--- src/rtl/gemm_pkg.sv ---
// rtl/gemm_pkg.sv - shared GEMM constants and the result-drain state type
package gemm_pkg;

  localparam int ACC_W  = 19;
  localparam int OPND_W = 8;
  localparam int Q_MIN  = -128;
  localparam int Q_MAX  = 127;

  typedef enum logic {
    IDLE = 1'b0,
    SEND = 1'b1
  } drain_state_e;

endpackage

--- src/rtl/drain_sat8.sv ---
// rtl/drain_sat8.sv - arithmetic shift then saturate to signed 8-bit, sign-extended back to ACC_W
module drain_sat8 #(
  parameter int ACC_W = gemm_pkg::ACC_W,
  parameter int SHIFT = 7
) (
  input  logic [ACC_W-1:0] acc_i,
  output logic [ACC_W-1:0] data_o,
  output logic             sat_o
);
  import gemm_pkg::*;

  localparam logic signed [ACC_W-1:0] HI = ACC_W'(Q_MAX);
  localparam logic signed [ACC_W-1:0] LO = ACC_W'(Q_MIN);

  logic signed [ACC_W-1:0] shifted;

  assign shifted = $signed(acc_i) >>> SHIFT;

  // Clamp the truncated quotient into the 8-bit range and flag any clamping
  always_comb begin
    data_o = shifted;
    sat_o  = 1'b0;
    if (shifted > HI) begin
      data_o = HI;
      sat_o  = 1'b1;
    end else if (shifted < LO) begin
      data_o = LO;
      sat_o  = 1'b1;
    end
  end

endmodule

--- src/rtl/gemm_result_drain.sv ---
// rtl/gemm_result_drain.sv - snapshot a MAC row on capture and stream it out; DRAIN_SAT8_EN adds requantization
module gemm_result_drain #(
  parameter int NUM_MACS = 4,
  parameter int ACC_W    = gemm_pkg::ACC_W,
  parameter int SHIFT    = 7
) (
  input  logic                        clk,
  input  logic                        rst_n,
  input  logic [NUM_MACS*ACC_W-1:0]   acc_in,
  input  logic                        capture,
  output logic                        busy,
  output logic                        capture_drop,
  output logic [ACC_W-1:0]            out_data,
  output logic [$clog2(NUM_MACS)-1:0] out_idx,
  output logic                        out_last,
  output logic                        out_valid,
  input  logic                        out_ready,
  output logic                        out_sat
);
  import gemm_pkg::*;

  localparam int               IDX_W    = $clog2(NUM_MACS);
  localparam logic [IDX_W-1:0] LAST_IDX = IDX_W'(NUM_MACS - 1);

  if (NUM_MACS < 2) begin : g_bad_num_macs
    $error("gemm_result_drain: NUM_MACS must be at least 2");
  end
  if ((SHIFT < 0) || (SHIFT >= ACC_W)) begin : g_bad_shift
    $error("gemm_result_drain: SHIFT must lie in [0, ACC_W-1]");
  end

  drain_state_e                   state_q, state_d;
  logic [IDX_W-1:0]               idx_q, idx_d;
  logic [NUM_MACS-1:0][ACC_W-1:0] bank_q;
  logic [NUM_MACS-1:0][ACC_W-1:0] bank_in;
  logic                           load;
  logic                           drop_q, drop_d;

`ifdef DRAIN_SAT8_EN
  logic [NUM_MACS-1:0] sat_in;
  logic [NUM_MACS-1:0] sat_bank_q;

  // Requantize on the way into the bank so the output path adds no latency
  for (genvar g = 0; g < NUM_MACS; g++) begin : g_sat
    drain_sat8 #(
      .ACC_W (ACC_W),
      .SHIFT (SHIFT)
    ) u_drain_sat8 (
      .acc_i  (acc_in[g*ACC_W +: ACC_W]),
      .data_o (bank_in[g]),
      .sat_o  (sat_in[g])
    );
  end

  // Saturation flags travel with their values through the bank
  always_ff @(posedge clk or negedge rst_n) begin
    if (!rst_n) begin
      sat_bank_q <= '0;
    end else if (load) begin
      sat_bank_q <= sat_in;
    end
  end

  assign out_sat = (state_q == SEND) && sat_bank_q[idx_q];
`else
  assign bank_in = acc_in;
  assign out_sat = 1'b0;
`endif

  // Next-state: accept a snapshot when idle or on the final handshake, drop it otherwise
  always_comb begin
    state_d = state_q;
    idx_d   = idx_q;
    load    = 1'b0;
    drop_d  = 1'b0;
    case (state_q)
      IDLE: begin
        if (capture) begin
          load    = 1'b1;
          idx_d   = '0;
          state_d = SEND;
        end
      end
      SEND: begin
        if (out_ready) begin
          if (idx_q == LAST_IDX) begin
            idx_d = '0;
            if (capture) begin
              load = 1'b1;
            end else begin
              state_d = IDLE;
            end
          end else begin
            idx_d = idx_q + 1'b1;
          end
        end
        drop_d = capture && !load;
      end
      default: begin
        state_d = IDLE;
        idx_d   = '0;
      end
    endcase
  end

  // State, beat index and drop pulse registers
  always_ff @(posedge clk or negedge rst_n) begin
    if (!rst_n) begin
      state_q <= IDLE;
      idx_q   <= '0;
      drop_q  <= 1'b0;
    end else begin
      state_q <= state_d;
      idx_q   <= idx_d;
      drop_q  <= drop_d;
    end
  end

  // Snapshot bank: the whole row is taken in one cycle so the MACs are free immediately
  always_ff @(posedge clk or negedge rst_n) begin
    if (!rst_n) begin
      bank_q <= '0;
    end else if (load) begin
      bank_q <= bank_in;
    end
  end

  assign out_valid    = (state_q == SEND);
  assign busy         = out_valid;
  assign out_idx      = idx_q;
  assign out_last     = out_valid && (idx_q == LAST_IDX);
  assign out_data     = out_valid ? bank_q[idx_q] : '0;
  assign capture_drop = drop_q;

endmodule

--- config.mk ---
export PLATFORM = asap7
export DESIGN_NAME = gemm_result_drain
export DESIGN_NICKNAME = d
export VERILOG_FILES = /design/src/rtl/gemm_pkg.sv /design/src/rtl/drain_sat8.sv /design/src/rtl/gemm_result_drain.sv
export SDC_FILE = /design/constraint.sdc
export NUM_CORES = 1
export LEC_CHECK = 0
export BUFFER_PORTS_ARGS = -buffer_cell BUFx2_ASAP7_75t_R
export CAP_MARGIN = 20
export CORE_MARGIN = 0.75
export CORE_UTILIZATION = 50
export CORNER = WC
export CTS_BUF_LIST = BUFx4_ASAP7_75t_R
export DETAILED_ROUTE_END_ITERATION = 12
export PLACE_DENSITY = 0.74
export SLEW_MARGIN = 20
export SYNTH_ARGS = -nofsm -noshare
export SYNTH_HDL_FRONTEND = slang
export SYNTH_SLANG_ARGS = --single-unit
--- constraint.sdc ---
# times in ps, capacitances in fF
create_clock -name clk -period 410 [get_ports clk]
set_input_delay 82 -clock clk [delete_from_list [all_inputs] [get_ports clk]]
set_output_delay 82 -clock clk [all_outputs]
set_load 1 [all_outputs]
# ---- Yosys cells after proc, flatten, opt, wreduce, memory -nomap -nowiden
# Index checks and enable logic that the tools add are counted.
dict set report word_totals {
  output_inout_bits 26
  word_cells 33
  register_bits 80
  input_bits 80
}
dict set report classes {
  n_eq_ne 3
  n_bitwise 1
  n_mux 16
  addsub 1
  order_cmp 1
  reduce_logical 4
}
# operator count
set op_table {}
lappend op_table {{$bmux 19 s2} 1}
lappend op_table {{$mux 19} 2}
lappend op_table {{$mux 1} 7}
lappend op_table {{$mux 2} 3}
lappend op_table {{$ne 2x2->1 const B} 2}
lappend op_table {{$pmux 1 s2} 2}
lappend op_table {{$pmux 2 s2} 1}
lappend op_table {{$lt 2x3->1 const B} 1}
lappend op_table {{$add 2x1->2 const B} 1}
lappend op_table {{$eq 2x2->1 const B} 1}
lappend op_table {{$logic_and 1x1->1} 2}
lappend op_table {{$reduce_and 2->1} 1}
lappend op_table {{$logic_not 1->1} 1}
lappend op_table {{$not 1->1} 1}

# ---- Longest topological paths before layout
# Gate-level depths: netlist (run 1).
dict set report logic_depth {
  word_depth 7
  mapped_depth 6
  mapped_depth_nobuf 3
}

# ---- Least setup slack after synthesis (run 1)
# Ideal clock, no wire load.
dict set report synth_timing {
  kind {register to output}
  startpoint {register idx_q[0], in the netlist out_idx[0]}
  endpoint {output out_data[11]}
  t_arrival_ps 296.8
  path_buffers 3
  required_time_ps 328.0
  slack_ps 31.2
  path_stages_with_launch 6
  path_cell_list {DFFASRHQNx1 BUFx3 BUFx3 BUFx3 OA211x2 OA21x2}
}
dict set report synth_via {
  elab_chain_len 3
}
# item line_no
set synth_rtl {}
lappend synth_rtl {{start: declaration} gemm_result_drain.sv:33} ;# logic [IDX_W-1:0] idx_q, idx_d;
lappend synth_rtl {{start signal: assignment} gemm_result_drain.sv:114} ;# idx_q <= idx_d;
lappend synth_rtl {{$bmux 19 s2} gemm_result_drain.sv:132} ;# assign out_data = out_valid ? bank_q[idx_q] : '0;
lappend synth_rtl {{$mux 19 (implied by the code)} gemm_result_drain.sv:132}
lappend synth_rtl {{$mux 19} gemm_result_drain.sv:132}
lappend synth_rtl {{end: declaration} gemm_result_drain.sv:13} ;# output logic [ACC_W-1:0] out_data,
# No other way between the ends. The select of a mux whose other input is x is not followed.

# ---- Worst setup path in the final report (run 1)
dict set report layout_timing {
  startpoint {register idx_q[0], in the netlist out_idx[0]}
  endpoint {output out_data[5]}
}
# The elaborated chain is that of the path after synthesis.

==> results.md, run 1 <==
- The fraction of power consumed by combinational cells is around 57%.
- The number of register bits inferred by synthesis is 80.
- Counting I/O delays and the setup requirement, the final critical path takes 487.1 ps.
- The antenna diode instance count is 0.
- The maximum clock frequency is 2.053 GHz.
- STA classifies the critical path startpoint as a flip-flop.
- At the end of routability-driven placement, the weighted congestion stood at 0.5554.
- The post-detailed-placement half-perimeter wirelength is 1178 µm.
- After the first detailed-routing iteration, the DRC count stood at roughly 280.
- The I/O pin count is 106.
- The buffer depth of the longest clock path is 2.
- The leading cell type in the layout, fill and taps excluded is INVx1_ASAP7_75t_R.
- The die is 13.47 µm tall.
- The max-cap check violation count is 0.
- Summed over all nets, wire length on M4 after detailed routing comes to 291 µm.
- After detailed placement, the design holds a cell count of 758.
- The min-delay analysis places its worst path in the category in -> async.
- Once the floorplan was initialized, standard cells occupied 50.52% of the core.
- The number of H-tree branching levels is 3.
- For this run, the number of Yosys warnings is 1.
- The count of input and output buffers is 104.
- Net switching is 38.46% of the power.
- After detailed routing, the number of remaining DRC violations is 0.
- STA puts the critical path data required time at about 330 ps.
- The number of clock buffers added by TritonCTS is 9.
- Dividing the detail-routed via count by the number of cells gives around 7.3.
- The power density over cell area is 12770 nW/µm².
- In this run, the clock network consumes 8.7% of the power.
- At the pin with the least slew margin, the transition time is 167.6 ps.
- The checks that failed: setup timing.
- The area growth from synthesis to layout is 20.03%.
- The netlist area before placement is 71.63 µm².
- The setup skew after layout is 5.223 ps.
- Setup repair after global routing could not meet its margin everywhere.
- After clock tree synthesis, the clock-pin slew on the worst setup and hold paths is approximately 35 ps.
- In this run the worst path has a maximum fanout of 10.
- The startpoint-to-endpoint class of the critical path is reg -> out.
- For this block, the via count after detailed routing is 5701.
- The library cell used as clock root buffer is BUFx4_ASAP7_75t_R.
- In this run the remaining antenna-violating nets after routing total 0.
- The die covers 181.4 µm².
- The final critical-path share of the clock period is 118.8%.
- The number of search-and-repair iterations in the first detailed-routing pass is 6.
- The detail-routed net length per standard cell is about 2.2 µm.
- The total leakage power is 735.5 nW.
- The final core utilization is 60.64%.
- From left edge to right edge, the die measures 13.47 µm.
- In the final routing, the length of wire on M2 measures 530 µm.
- The hold violation count in the final report was 0.
- The sequential fraction of the synthesis area is between 40% and 50%.
- The routed design uses 841 µm of M3 wire.
- The library cells used most frequently in the layout, excluding fill and tap cells, are INVx1_ASAP7_75t_R (116), BUFx2_ASAP7_75t_R (111), DFFASRHQNx1_ASAP7_75t_R (80), TIEHIx1_ASAP7_75t_R (80), AO221x1_ASAP7_75t_R (76).
- The synthesized area divided by synthesized cell count is 0.1372 µm².
- The first global-routing pass estimated 2701 µm of wire.
- The run finished, with violations left.
- The number of rows in the core area is 44.
- The net count of the finished layout is between 700 and 800.
- The final non-filler cell total is 781.
- Cell internal power was estimated by the tool at 0.6749 mW.
- Entering global routing, the biggest net connects 40 pins.
- Setup slack on the critical path of the routed design comes to -77.12 ps.
- The global router's overall resource usage is between 10% and 20%.
- The layout cell share with drive strength beyond 1 is 31.89%.
- STA puts the critical path data arrival time at slightly above 400 ps.
- The relative slew slack is a little under half.
- The final setup violation count is 21.
- The number of sinks driven by the clock tree is 80.
- The maximum ir drop on the vdd rail is 3.554 mV.
- The post-synthesis instance total is 522.
- The total detailed-routing wirelength is 1729 µm.
- The summed negative setup slack over all endpoints is -1465 ps.
- The sequential fraction of design power is 33.8%.
- The via count of the first global-routing pass was between 5000 and 6000.
- Counting distinct cell types in the post-synthesis netlist gives 25.
- For this run the aggregate overflow at the end of global routing stands at 0.
- The placeable core region is ~140 µm².
- TritonCTS built the clock tree.
- The overall power after layout is 1.098 mW.
- The final number of max-transition violations came to 0.
- The analysis attributes to net switching a power of approximately 0.42 mW.
- The kind of end point of the critical path is an output pin.
- The number of hold buffers added after CTS was 0.
- The later-pin clock latency in the skew report is 92 ps.
==> per-layer routing <==
| metal | vias up | track usage [%] | part of all wire, % |
|---|---|---|---|
| M1 | 2049 | - | - |
| M2 | 2884 | 28.36 | 31 |
| M3 | 686 | 23.49 | 49 |
| M4 | 82 | 3.106 | 17 |
| M5 | 0 | 3.647 | 3.8 |
| M6 | 0 | 0 | 0 |
| M7 | - | 0 | 0 |
==> per-stage QoR <==
step | hold WS (ps) | instance area (µm²) | setup slack, ps
finish | 7.065 | 85.98 | -77.12
global route | 2.155 | 85.98 | -89.97
CTS | 6.979 | 85.50 | -75.87
detailed placement | 104.7 | 82.65 | 5.766
global placement | 104.4 | 82.65 | 7.620
floorplan | 53.75 | 75.09 | 31.25
==> Yosys cell counts (all sizes together) <==
cell | instances | share of area, %
AOI21 | 1 | 0.16
INV | 119 | 7.3
TIELO | 1 | 0.061
DFFASRHQN | 80 | 42
NAND2 | 39 | 4.8
XNOR2 | 1 | 0.22
AND2 | 3 | 0.45
AND3 | 1 | 0.12
BUF | 60 | 6.8
NOR2 | 1 | 0.20
OA211 | 38 | 6.2
TIEHI | 1 | 0.061
AO32 | 1 | 0.16
OAI21 | 74 | 12
OR3 | 1 | 0.12
OR2 | 1 | 0.12
OA21 | 21 | 3.0
AO21 | 2 | 0.24
AO221 | 76 | 15
AOI22 | 1 | 0.20
==> cell families (layout without fill, tap and decap cells) <==
family	Yosys count	in the layout	synth area share, %
compound gates	214	214	37.47
flops	80	80	42.34
xor+xnor	1	1	0.2239
other cells	2	81	0.1221
simple gates	46	46	5.781
buf+inv	179	271	14.06
==> power by group through the flow <==
stage / Sequential [mW] / Combinational [mW] / Clock (mW)
3_3_place_gp: 0.373 / 0.578 / 0
6_report: 0.371 / 0.631 / 0.0956
3_5_place_dp: 0.374 / 0.582 / 0
4_1_cts: 0.369 / 0.622 / 0.0955
2_1_floorplan: 0.362 / 0.481 / 0
5_1_grt: 0.375 / 0.662 / 0.101
==> registers in the layout, indices dropped and copies added, names as in the netlist <==
| signal | cells |
|---|---|
| bank_q | 76 |
| out_idx | 2 |
| busy | 1 |
| capture_drop | 1 |
==> path summary, 6_finish.rpt <==
kind	start	endpoint	slack [ps]	depth (start not counted)
setup / recovery	out_idx[0]	out_data[5]	-77	6
hold / removal	rst_n	bank_q[23]	7	1
setup reg to reg	out_idx[0]	bank_q[29]	21	6
hold reg to reg	bank_q[73]	bank_q[73]	106	2
max in group asynchronous	rst_n	bank_q[39]	273	2
min in group clk	acc_in[69]	bank_q[69]	8	3
==> worst max-delay path: stages, from the launching register on <==
cell and delay [ps]:
DFFASRHQNx1_ASAP7_75t_R 91, BUFx6f_ASAP7_75t_R 40, BUFx6f_ASAP7_75t_R 40, NAND2x1_ASAP7_75t_R 17, OA211x2_ASAP7_75t_R 54, OA21x2_ASAP7_75t_R 38, BUFx2_ASAP7_75t_R 30
==> area by class of cell <==
| cell class | count | area [µm²] |
|---|---|---|
| multi-input cells | 261 | 31.20 |
| repair buffers | 136 | 11.65 |
| clock inverters | 6 | 0.3645 |
| clock buffers | 9 | 0.9185 |
| flip-flops and latches | 80 | 30.33 |
| inverters | 119 | 5.351 |
| well taps | 88 | 2.566 |
| repair inverters | 1 | 0.05832 |
| tie cells | 81 | 3.543 |
| fillers | 818 | 55.80 |
==> timing repair <==
| action | CTS | global route |
|---|---|---|
| setup buffers | 3 | 2 |
| setup endpoints to repair | 23 | 42 |
| cloned | 3 | 0 |
| gates resized for setup | 30 | 14 |
No activity file was read; power rests on OpenSTA's default activity.
==> inputs of run 2 (changes only) <==
--- a/config.mk
+++ b/config.mk
@@ -10,10 +10,10 @@
 export CORE_MARGIN = 0.75
 export CORE_UTILIZATION = 50
 export CORNER = WC
-export CTS_BUF_LIST = BUFx4_ASAP7_75t_R
+export CTS_BUF_LIST = BUFx4_ASAP7_75t_R BUFx8_ASAP7_75t_R
 export DETAILED_ROUTE_END_ITERATION = 12
 export PLACE_DENSITY = 0.74
-export SLEW_MARGIN = 20
+export SLEW_MARGIN = 25
 export SYNTH_ARGS = -nofsm -noshare
 export SYNTH_HDL_FRONTEND = slang
 export SYNTH_SLANG_ARGS = --single-unit
==> run 2 against run 1 <==
Compared with the run above:
- register-to-register slack got worse by 5 ps
- non-clock buffer count unchanged
- the run still ends with setup timing unresolved
- critical path type unchanged
- first-iteration DRC count decreased by 3.6%
- power increased by 1.5%
- combinational power about the same
- largest power group unchanged
- count of clock-buffer cells in the layout increased by 3
- die area unchanged
==> results.md, run 2 (same netlist as run 1, synthesis figures left out) <==
- The total number of cells along the worst setup path is 6 (unchanged).
- The die extent in y is 13.47 µm (unchanged).
- The post-place setup slack is 5.766 ps (unchanged).
- The final number of max-transition violations is 0 (unchanged).
- The library cell used as clock root buffer is BUFx4_ASAP7_75t_R.
- The total leakage power is 743.3 nW (+1.1%).
- The final setup violation count was 21 (unchanged).
- The violation count after the first detailed-route iteration is 268 (-3.6%).
- The CTS buffer count came to 9 (unchanged).
- The worst path buffer plus inverter count is 3 (unchanged).
- The total placed cells including tap cells was 758 (unchanged).
- The count of input and output buffers is 104 (unchanged).
- The layout cell share with drive strength beyond 1 was 31.89% (unchanged).
- The checks that failed: setup timing.
- The number of rows in the core area is 44 (unchanged).
- The worst register-to-register path ends at bank_q[29].
- The required arrival time at the worst endpoint came to 328 ps (about the same).
- TritonCTS built the clock tree.
- The overall power after layout is 1.114 mW (+1.5%).
- The final layout net count came to 769 (unchanged).
- The worst-case register-to-register setup slack was 16 ps (-5 ps).
- The effective utilization at floorplan is 50.52% (unchanged).
- The count of antenna-violating nets left after detailed routing is 0 (unchanged).
- The global placer's final weighted congestion is 0.5554 (unchanged).
- The maximum clock frequency is 2.049 GHz (-0.20%).
- The max-cap check violation count is 0 (unchanged).
- The I/O pin count was 106 (unchanged).
- The buffer depth of the longest clock path was 2 (unchanged).
- The die area is 181.4 µm² (unchanged).
- The worst register-to-register path begins at out_idx[0].
- The shortest period the worst path allows is 488.1 ps (+0.9774 ps).
- Setup repair after global routing could not meet its margin everywhere.
- The flow ran to the end, but the final reports show violations.
- The setup slack of the critical path after layout is -78.10 ps (-0.9774 ps).
- The path class of the tightest hold or removal check is in -> async.
- The via count of the first global-routing pass was 5243 (+0.057%).
- The critical path's slowest cell is DFFASRHQNx1_ASAP7_75t_R.
- The total congestion overflow after global routing was 0 (unchanged).
- The final non-filler cell total is 781 (unchanged).
- The number of sinks driven by the clock tree came to 80 (unchanged).
- The number of inserted filler cells in the final layout came to 820 (+0.24%).
- The transition time of the tightest slew-check pin was 167.5 ps (-0.1177 ps).
- STA classifies the critical path startpoint as a flip-flop.
- The startpoint-to-endpoint class of the critical path is reg -> out.
- The standard cell area after detailed placement is 82.65 µm² (unchanged).
- The die span in x was 13.47 µm (unchanged).
- Traced cell by cell, the critical path runs through BUFx6f, BUFx12f, NAND2x1, OA211x2, OA21x2, BUFx2.
- The flip-flop count of the largest register after layout came to 76 (unchanged).
- The relative slew slack is 47.67% (about the same).
- The post-detailed-placement half-perimeter wirelength is 1178 µm (unchanged).
- The maximum number of pins on one net before global-route repair is 40 (unchanged).
- The detail-routed net length per standard cell is 2.207 µm (-0.29%).
- The kind of cell adding the most delay to the critical path is buffers and inverters.
- The setup skew after layout is 6.119 ps (+0.8962 ps).
- The data arrival time of the critical path came to 406 ps (about the same).
- The DRC violation count after routing is 0 (unchanged).
- The via density per instance was 7.333 (+0.46%).
- The first-pass GRT wire length came to 2701 µm (unchanged).
- The number of search-and-repair iterations in the first detailed-routing pass is 5 (-1).
- The kind of end point of the critical path is an output pin.
- The power density over cell area came to 12910 nW/µm² (+1.1%).
- The antenna diode instance count is 0 (unchanged).
- The finished layout cell area was 86.33 µm² (+0.41%).
- The largest fanout of any net on the critical path is 22 (+12).
- The worst stage delay on the critical path was 91 ps (about the same).
- In the layout the commonest cells are INVx1_ASAP7_75t_R (116), BUFx2_ASAP7_75t_R (111), DFFASRHQNx1_ASAP7_75t_R (80), TIEHIx1_ASAP7_75t_R (80), AO221x1_ASAP7_75t_R (76).
- The placeable core region is 141.8 µm² (unchanged).
- The global router's overall resource usage is 11.96% (about the same).
- The via total after detailed routing came to 5727 (+0.46%).
- The clock-pin slew of the registers on the worst-case setup and hold paths was 37 ps (about the same).
- The relative area change from synthesis to final layout is 20.52%.
- The later-pin clock latency in the skew report is 93 ps (about the same).
- The number of cells traversed by the worst register-to-register path is 6 (unchanged).
- The number of H-tree branching levels came to 3 (unchanged).
- The maximum ir drop on the vdd rail is 3.562 mV (+0.22%).
- The hold violation count in the final report came to 0 (unchanged).
- The total detailed-routing wirelength was 1724 µm (-0.29%).
- The register with the most flip-flops in the final layout is bank_q.
- Leaving out fill and tap cells, the most frequent cell in the layout is INVx1_ASAP7_75t_R.
- The final critical-path share of the clock period came to 119.0% (+0.24 points).
- The count of hold-fix buffers inserted at cts was 0 (unchanged).
## run 2: cell count changes in the layout (fill, tap and decap cells not counted)
cell,before,now
BUFx8_ASAP7_75t_R,0,3
INVx2_ASAP7_75t_R,7,4
## run 2: layout make-up
class / count / area [µm²] / share of cell area [%]
Clock inverter: 3 / 0.1895 / 0.2196
Sequential cell: 80 / 30.33 / 35.13
Multi-Input combinational cell: 261 / 31.20 / 36.14
Clock buffer: 12 / 1.443 / 1.672
Tie cell: 81 / 3.543 / 4.104
Inverter: 119 / 5.351 / 6.198
Timing Repair inverter: 1 / 0.05832 / 0.06756
Tap cell: 88 / 2.566 / 2.972
Timing Repair Buffer: 136 / 11.65 / 13.49
## run 2: timing repair
action,CTS,global route
hold endpoints to repair,0,0
setup buffers,3,2
gates resized for setup,30,14
gates cloned,3,0
setup endpoints to repair,23,44
pin swaps,0,0
## run 2: routing by layer
layer	share of wire [%]	routed length [µm]	track usage [%]
M2	31	533	28.28
M3	48	836	23.54
M4	17	286	3.172
M5	3.9	68	3.647
M6	0	0	0
M7	0	0	0
## run 2: worst max-delay path by stage
stage	from	to
floorplan	out_idx[0]	out_data[11]
global placement	out_idx[0]	out_data[18]
detailed placement	out_idx[0]	out_data[12]
CTS	out_idx[0]	out_data[15]
global route	out_idx[0]	out_data[15]
finish	out_idx[0]	out_data[15]
## run 2: power breakdown
| part | leakage, nW | internal [mW] | total, mW | switching, mW |
|---|---|---|---|---|
| clock | 27.2 | 0.0519 | 0.112 | 0.0603 |
| combinational | 527 | 0.329 | 0.631 | 0.302 |
| sequential | 189 | 0.312 | 0.371 | 0.0588 |
## run 2: per-stage QoR
step / hold slack, ps / TNS [ps] / util [%]
floorplan: 53.75 / 0 / -
global placement: 104.4 / 0 / 58.30
detailed placement: 104.7 / 0 / 58.30
CTS: 6.865 / -1430 / 60.55
global route: 1.721 / -1751 / 60.89
finish: 5.651 / -1482 / 60.89
==> inputs of run 3 (changes only) <==
--- a/config.mk
+++ b/config.mk
@@ -11,8 +11,9 @@
 export CORE_UTILIZATION = 50
 export CORNER = WC
 export CTS_BUF_LIST = BUFx4_ASAP7_75t_R BUFx8_ASAP7_75t_R
+export CTS_CLUSTER_SIZE = 20
 export DETAILED_ROUTE_END_ITERATION = 12
-export PLACE_DENSITY = 0.74
+export PLACE_DENSITY = 0.77
 export SLEW_MARGIN = 25
 export SYNTH_ARGS = -nofsm -noshare
 export SYNTH_HDL_FRONTEND = slang
==> constraint.sdc (replaced) <==
# times in ps, capacitances in fF
create_clock -name clk -period 435 [get_ports clk]
set_input_delay 87 -clock clk [delete_from_list [all_inputs] [get_ports clk]]
set_output_delay 87 -clock clk [all_outputs]
set_load 1 [all_outputs]
==> run 3 against run 2 <==
Compared with the run above:
- the flow still finishes with violations (setup timing)
- wire length up 0.70%
- die area stayed put
- via count rose by 0.44%
- critical path depth is the same
- sequential power shrank 5%
==> results.md, run 3 (same netlist as run 1, synthesis figures left out) <==
- The number of sinks driven by the clock tree is 80 (unchanged).
- The setup skew after layout was 6.036 ps (-0.08282 ps).
- The worst-case register-to-register setup slack is 18 ps (+2 ps).
- The count of antenna-violating nets left after detailed routing came to 0 (unchanged).
- The die span in x was 13.47 µm (unchanged).
- Leaving out fill and tap cells, the most frequent cells in the layout are INVx1_ASAP7_75t_R (117), BUFx2_ASAP7_75t_R (93), DFFASRHQNx1_ASAP7_75t_R (80), TIEHIx1_ASAP7_75t_R (80), AO221x1_ASAP7_75t_R (76).
- After layout, the minimum clock period comes to around 500 ps.
- The total detailed-routing wirelength is 1736 µm (+0.70%).
- The number of cells traversed by the worst register-to-register path is 4 (-2).
- The standard cell area after detailed placement is 82.35 µm² (-0.37%).
- The post-detailed-placement half-perimeter wirelength is 1164 µm (-1.2%).
- The total leakage power was 743.7 nW (about the same).
- The DRC violation count after routing was 0 (unchanged).
- The final number of max-transition violations was 0 (unchanged).
- The required arrival time at the worst endpoint is 348 ps (+20 ps).
- The setup slack of the critical path after layout is -59.67 ps (+18.43 ps).
- The fraction of power consumed by combinational cells is 57.4% (+0.8 points).
- The violation count after the first detailed-route iteration is 340 (+27%).
- The via count of the first global-routing pass came to 5416 (+3.3%).
- The cell-internal power is 0.6650 mW (-4.0%).
- The startpoint-to-endpoint class of the critical path is reg -> out.
- The effective utilization at floorplan is 50.52% (unchanged).
- The I/O pin count came to 106 (unchanged).
- The number of rows in the core area is 44 (unchanged).
- The layout cell share with drive strength beyond 1 is 31.84% (-0.052 points).
- The path type of the worst min-delay path is in -> async.
- The relative contribution of the clock network to total power came to 9.6% (-0.5 points).
- The final critical-path share of the clock period is 113.7%.
- The switching power as a share of total power is 37.58% (-0.20 points).
- Setup repair after global routing could not meet its margin everywhere.
- The global router's overall resource usage was 11.90% (-0.058 points).
- The data arrival time of the critical path is 408 ps (+2 ps).
- The final setup violation count came to 21 (unchanged).
- The die extent in y came to 13.47 µm (unchanged).
- The via density per instance came to 7.384 (+0.69%).
- The final non-filler cell total is 779 (-0.26%).
- The count of input and output buffers came to 104 (unchanged).
- The placeable core region is 141.8 µm² (unchanged).
- The finished layout cell area is 86.44 µm² (+0.14%).
- The buffer depth of the longest clock path is 2 (unchanged).
- The detail-routed net length per standard cell is 2.228 µm (+0.95%).
- The worst register-to-register path ends at bank_q[7].
- The worst register-to-register path begins at busy.
- The later-pin clock latency in the skew report is 92 ps (-2 ps).
- The clock-pin slew of the registers on the worst-case setup and hold paths is 38 ps (about the same).
- The leading cell type in the layout, fill and taps excluded is INVx1_ASAP7_75t_R.
- The maximum ir drop on the vdd rail was 3.509 mV (-1.5%).
- The run finished, with violations left.
- The largest fanout of any net on the critical path was 7 (-68%).
- The max-cap check violation count was 0 (unchanged).
- More flip-flops sit in one register than any other, and that register is bank_q.
- The flip-flop count of the largest register after layout is 76 (unchanged).
- The total congestion overflow after global routing came to 0 (unchanged).
- The final layout net count was 766 (-0.39%).
- The global placer's final weighted congestion is 0.5886 (+6.0%).
- The power density over cell area is 12340 nW/µm² (-4.4%).
- The first-pass GRT wire length is 2693 µm (-0.30%).
- The via total after detailed routing is 5752 (+0.44%).
- The transition time of the tightest slew-check pin came to 178.4 ps (+10.97 ps).
- The CTS buffer count is 9 (unchanged).
- The die area came to 181.4 µm² (unchanged).
- The antenna diode instance count is 0 (unchanged).
- Compared with the post-synthesis result, the final layout area differs by 20.68%.
- The startpoint kind of the worst setup timing path is a flip-flop.
- The sequential fraction of design power is 33.0% (-0.3 points).
- The library cell used as clock root buffer is BUFx4_ASAP7_75t_R.
- The maximum clock frequency is 2.022 GHz.
- TritonCTS built the clock tree.
- The final reports fail on setup timing.
- The switching power was 0.4008 mW (-4.8%).
- The number of search-and-repair iterations in the first detailed-routing pass is 5 (unchanged).
- The number of H-tree branching levels was 3 (unchanged).
- The relative slew slack came to 44.24% (-3.4 points).
- The number of inserted filler cells in the final layout is 764 (-6.8%).
- The total placed cells including tap cells is 753 (-0.66%).
- The hold violation count in the final report came to 0 (unchanged).
- The maximum number of pins on one net before global-route repair is 50 (+25%).
- STA classifies the critical path endpoint as an output pin.
## run 3: through the flow
| stage | utilization [%] | setup WS, ps | setup TNS, ps | hold slack, ps | power (mW) |
|---|---|---|---|---|---|
| floorplan | - | 51.25 | 0 | 58.75 | 0.7945 |
| finish | 60.97 | -59.67 | -1086 | 10.17 | 1.067 |
| CTS | 60.64 | -55.46 | -1025 | 12.57 | 1.053 |
| global route | 60.97 | -72.30 | -1347 | 8.910 | 1.106 |
| detailed placement | 58.08 | 22.86 | 0 | 104.9 | 0.8979 |
| global placement | 58.08 | 29.30 | 0 | 104.7 | 0.8909 |
## run 3: layout make-up
class / count / area (µm²) / area share, %
multi-input cells: 261 / 31.32 / 36.23
flip-flops and latches: 80 / 30.33 / 35.08
repair buffers: 134 / 11.80 / 13.64
inverters: 119 / 5.293 / 6.122
tie cells: 81 / 3.543 / 4.098
well taps: 88 / 2.566 / 2.968
clock buffers: 13 / 1.400 / 1.619
clock inverters: 3 / 0.2041 / 0.2361
## run 3: worst max-delay path, stage by stage (launching register included)
cell and delay (ps):
DFFASRHQNx1_ASAP7_75t_R 98, BUFx6f_ASAP7_75t_R 44, BUFx12f_ASAP7_75t_R 34, NAND2x1_ASAP7_75t_R 13, OA211x2_ASAP7_75t_R 55, OA21x2_ASAP7_75t_R 39
BUFx2_ASAP7_75t_R 30
## run 3: how the worst max path moves through the flow
stage | startpoint | endpoint | slack [ps] | cells past startpoint
after floorplan | out_idx[0] | out_data[11] | 51 | 5
after global placement | out_idx[0] | out_data[18] | 29 | 5
after detailed placement | out_idx[0] | out_data[18] | 23 | 5
after CTS | out_idx[0] | out_data[15] | -55 | 6
after global routing | out_idx[0] | out_data[5] | -72 | 6
final | out_idx[0] | out_data[5] | -60 | 6
## run 3: power groups by stage
stage               combinational [mW]  clock, mW  sequential, mW
floorplan                        0.453          0           0.341
global placement                 0.537          0           0.354
detailed placement               0.543          0           0.355
CTS                              0.598      0.104           0.351
global route                     0.640      0.109           0.357
finish                           0.612      0.103           0.352
## run 3: what timing repair did
| action | CTS | global route |
|---|---|---|
| pin swaps | 5 | 8 |
| endpoints found under the setup margin | 23 | 23 |
| setup buffers | 3 | 1 |
| cloned | 5 | 1 |
| hold buffers | 0 | 0 |
| hold endpoints to repair | 0 | 0 |
| gates resized for setup | 47 | 9 |
## run 3: layer usage
layer / global-route usage [%] / vias up / routed length, µm
M1: - / 2044 / -
M2: 28.24 / 2895 / 505
M3: 22.91 / 731 / 835
M4: 4.015 / 82 / 340
M5: 3.345 / 0 / 54
M6: 0 / 0 / 0
M7: 0 / - / 0
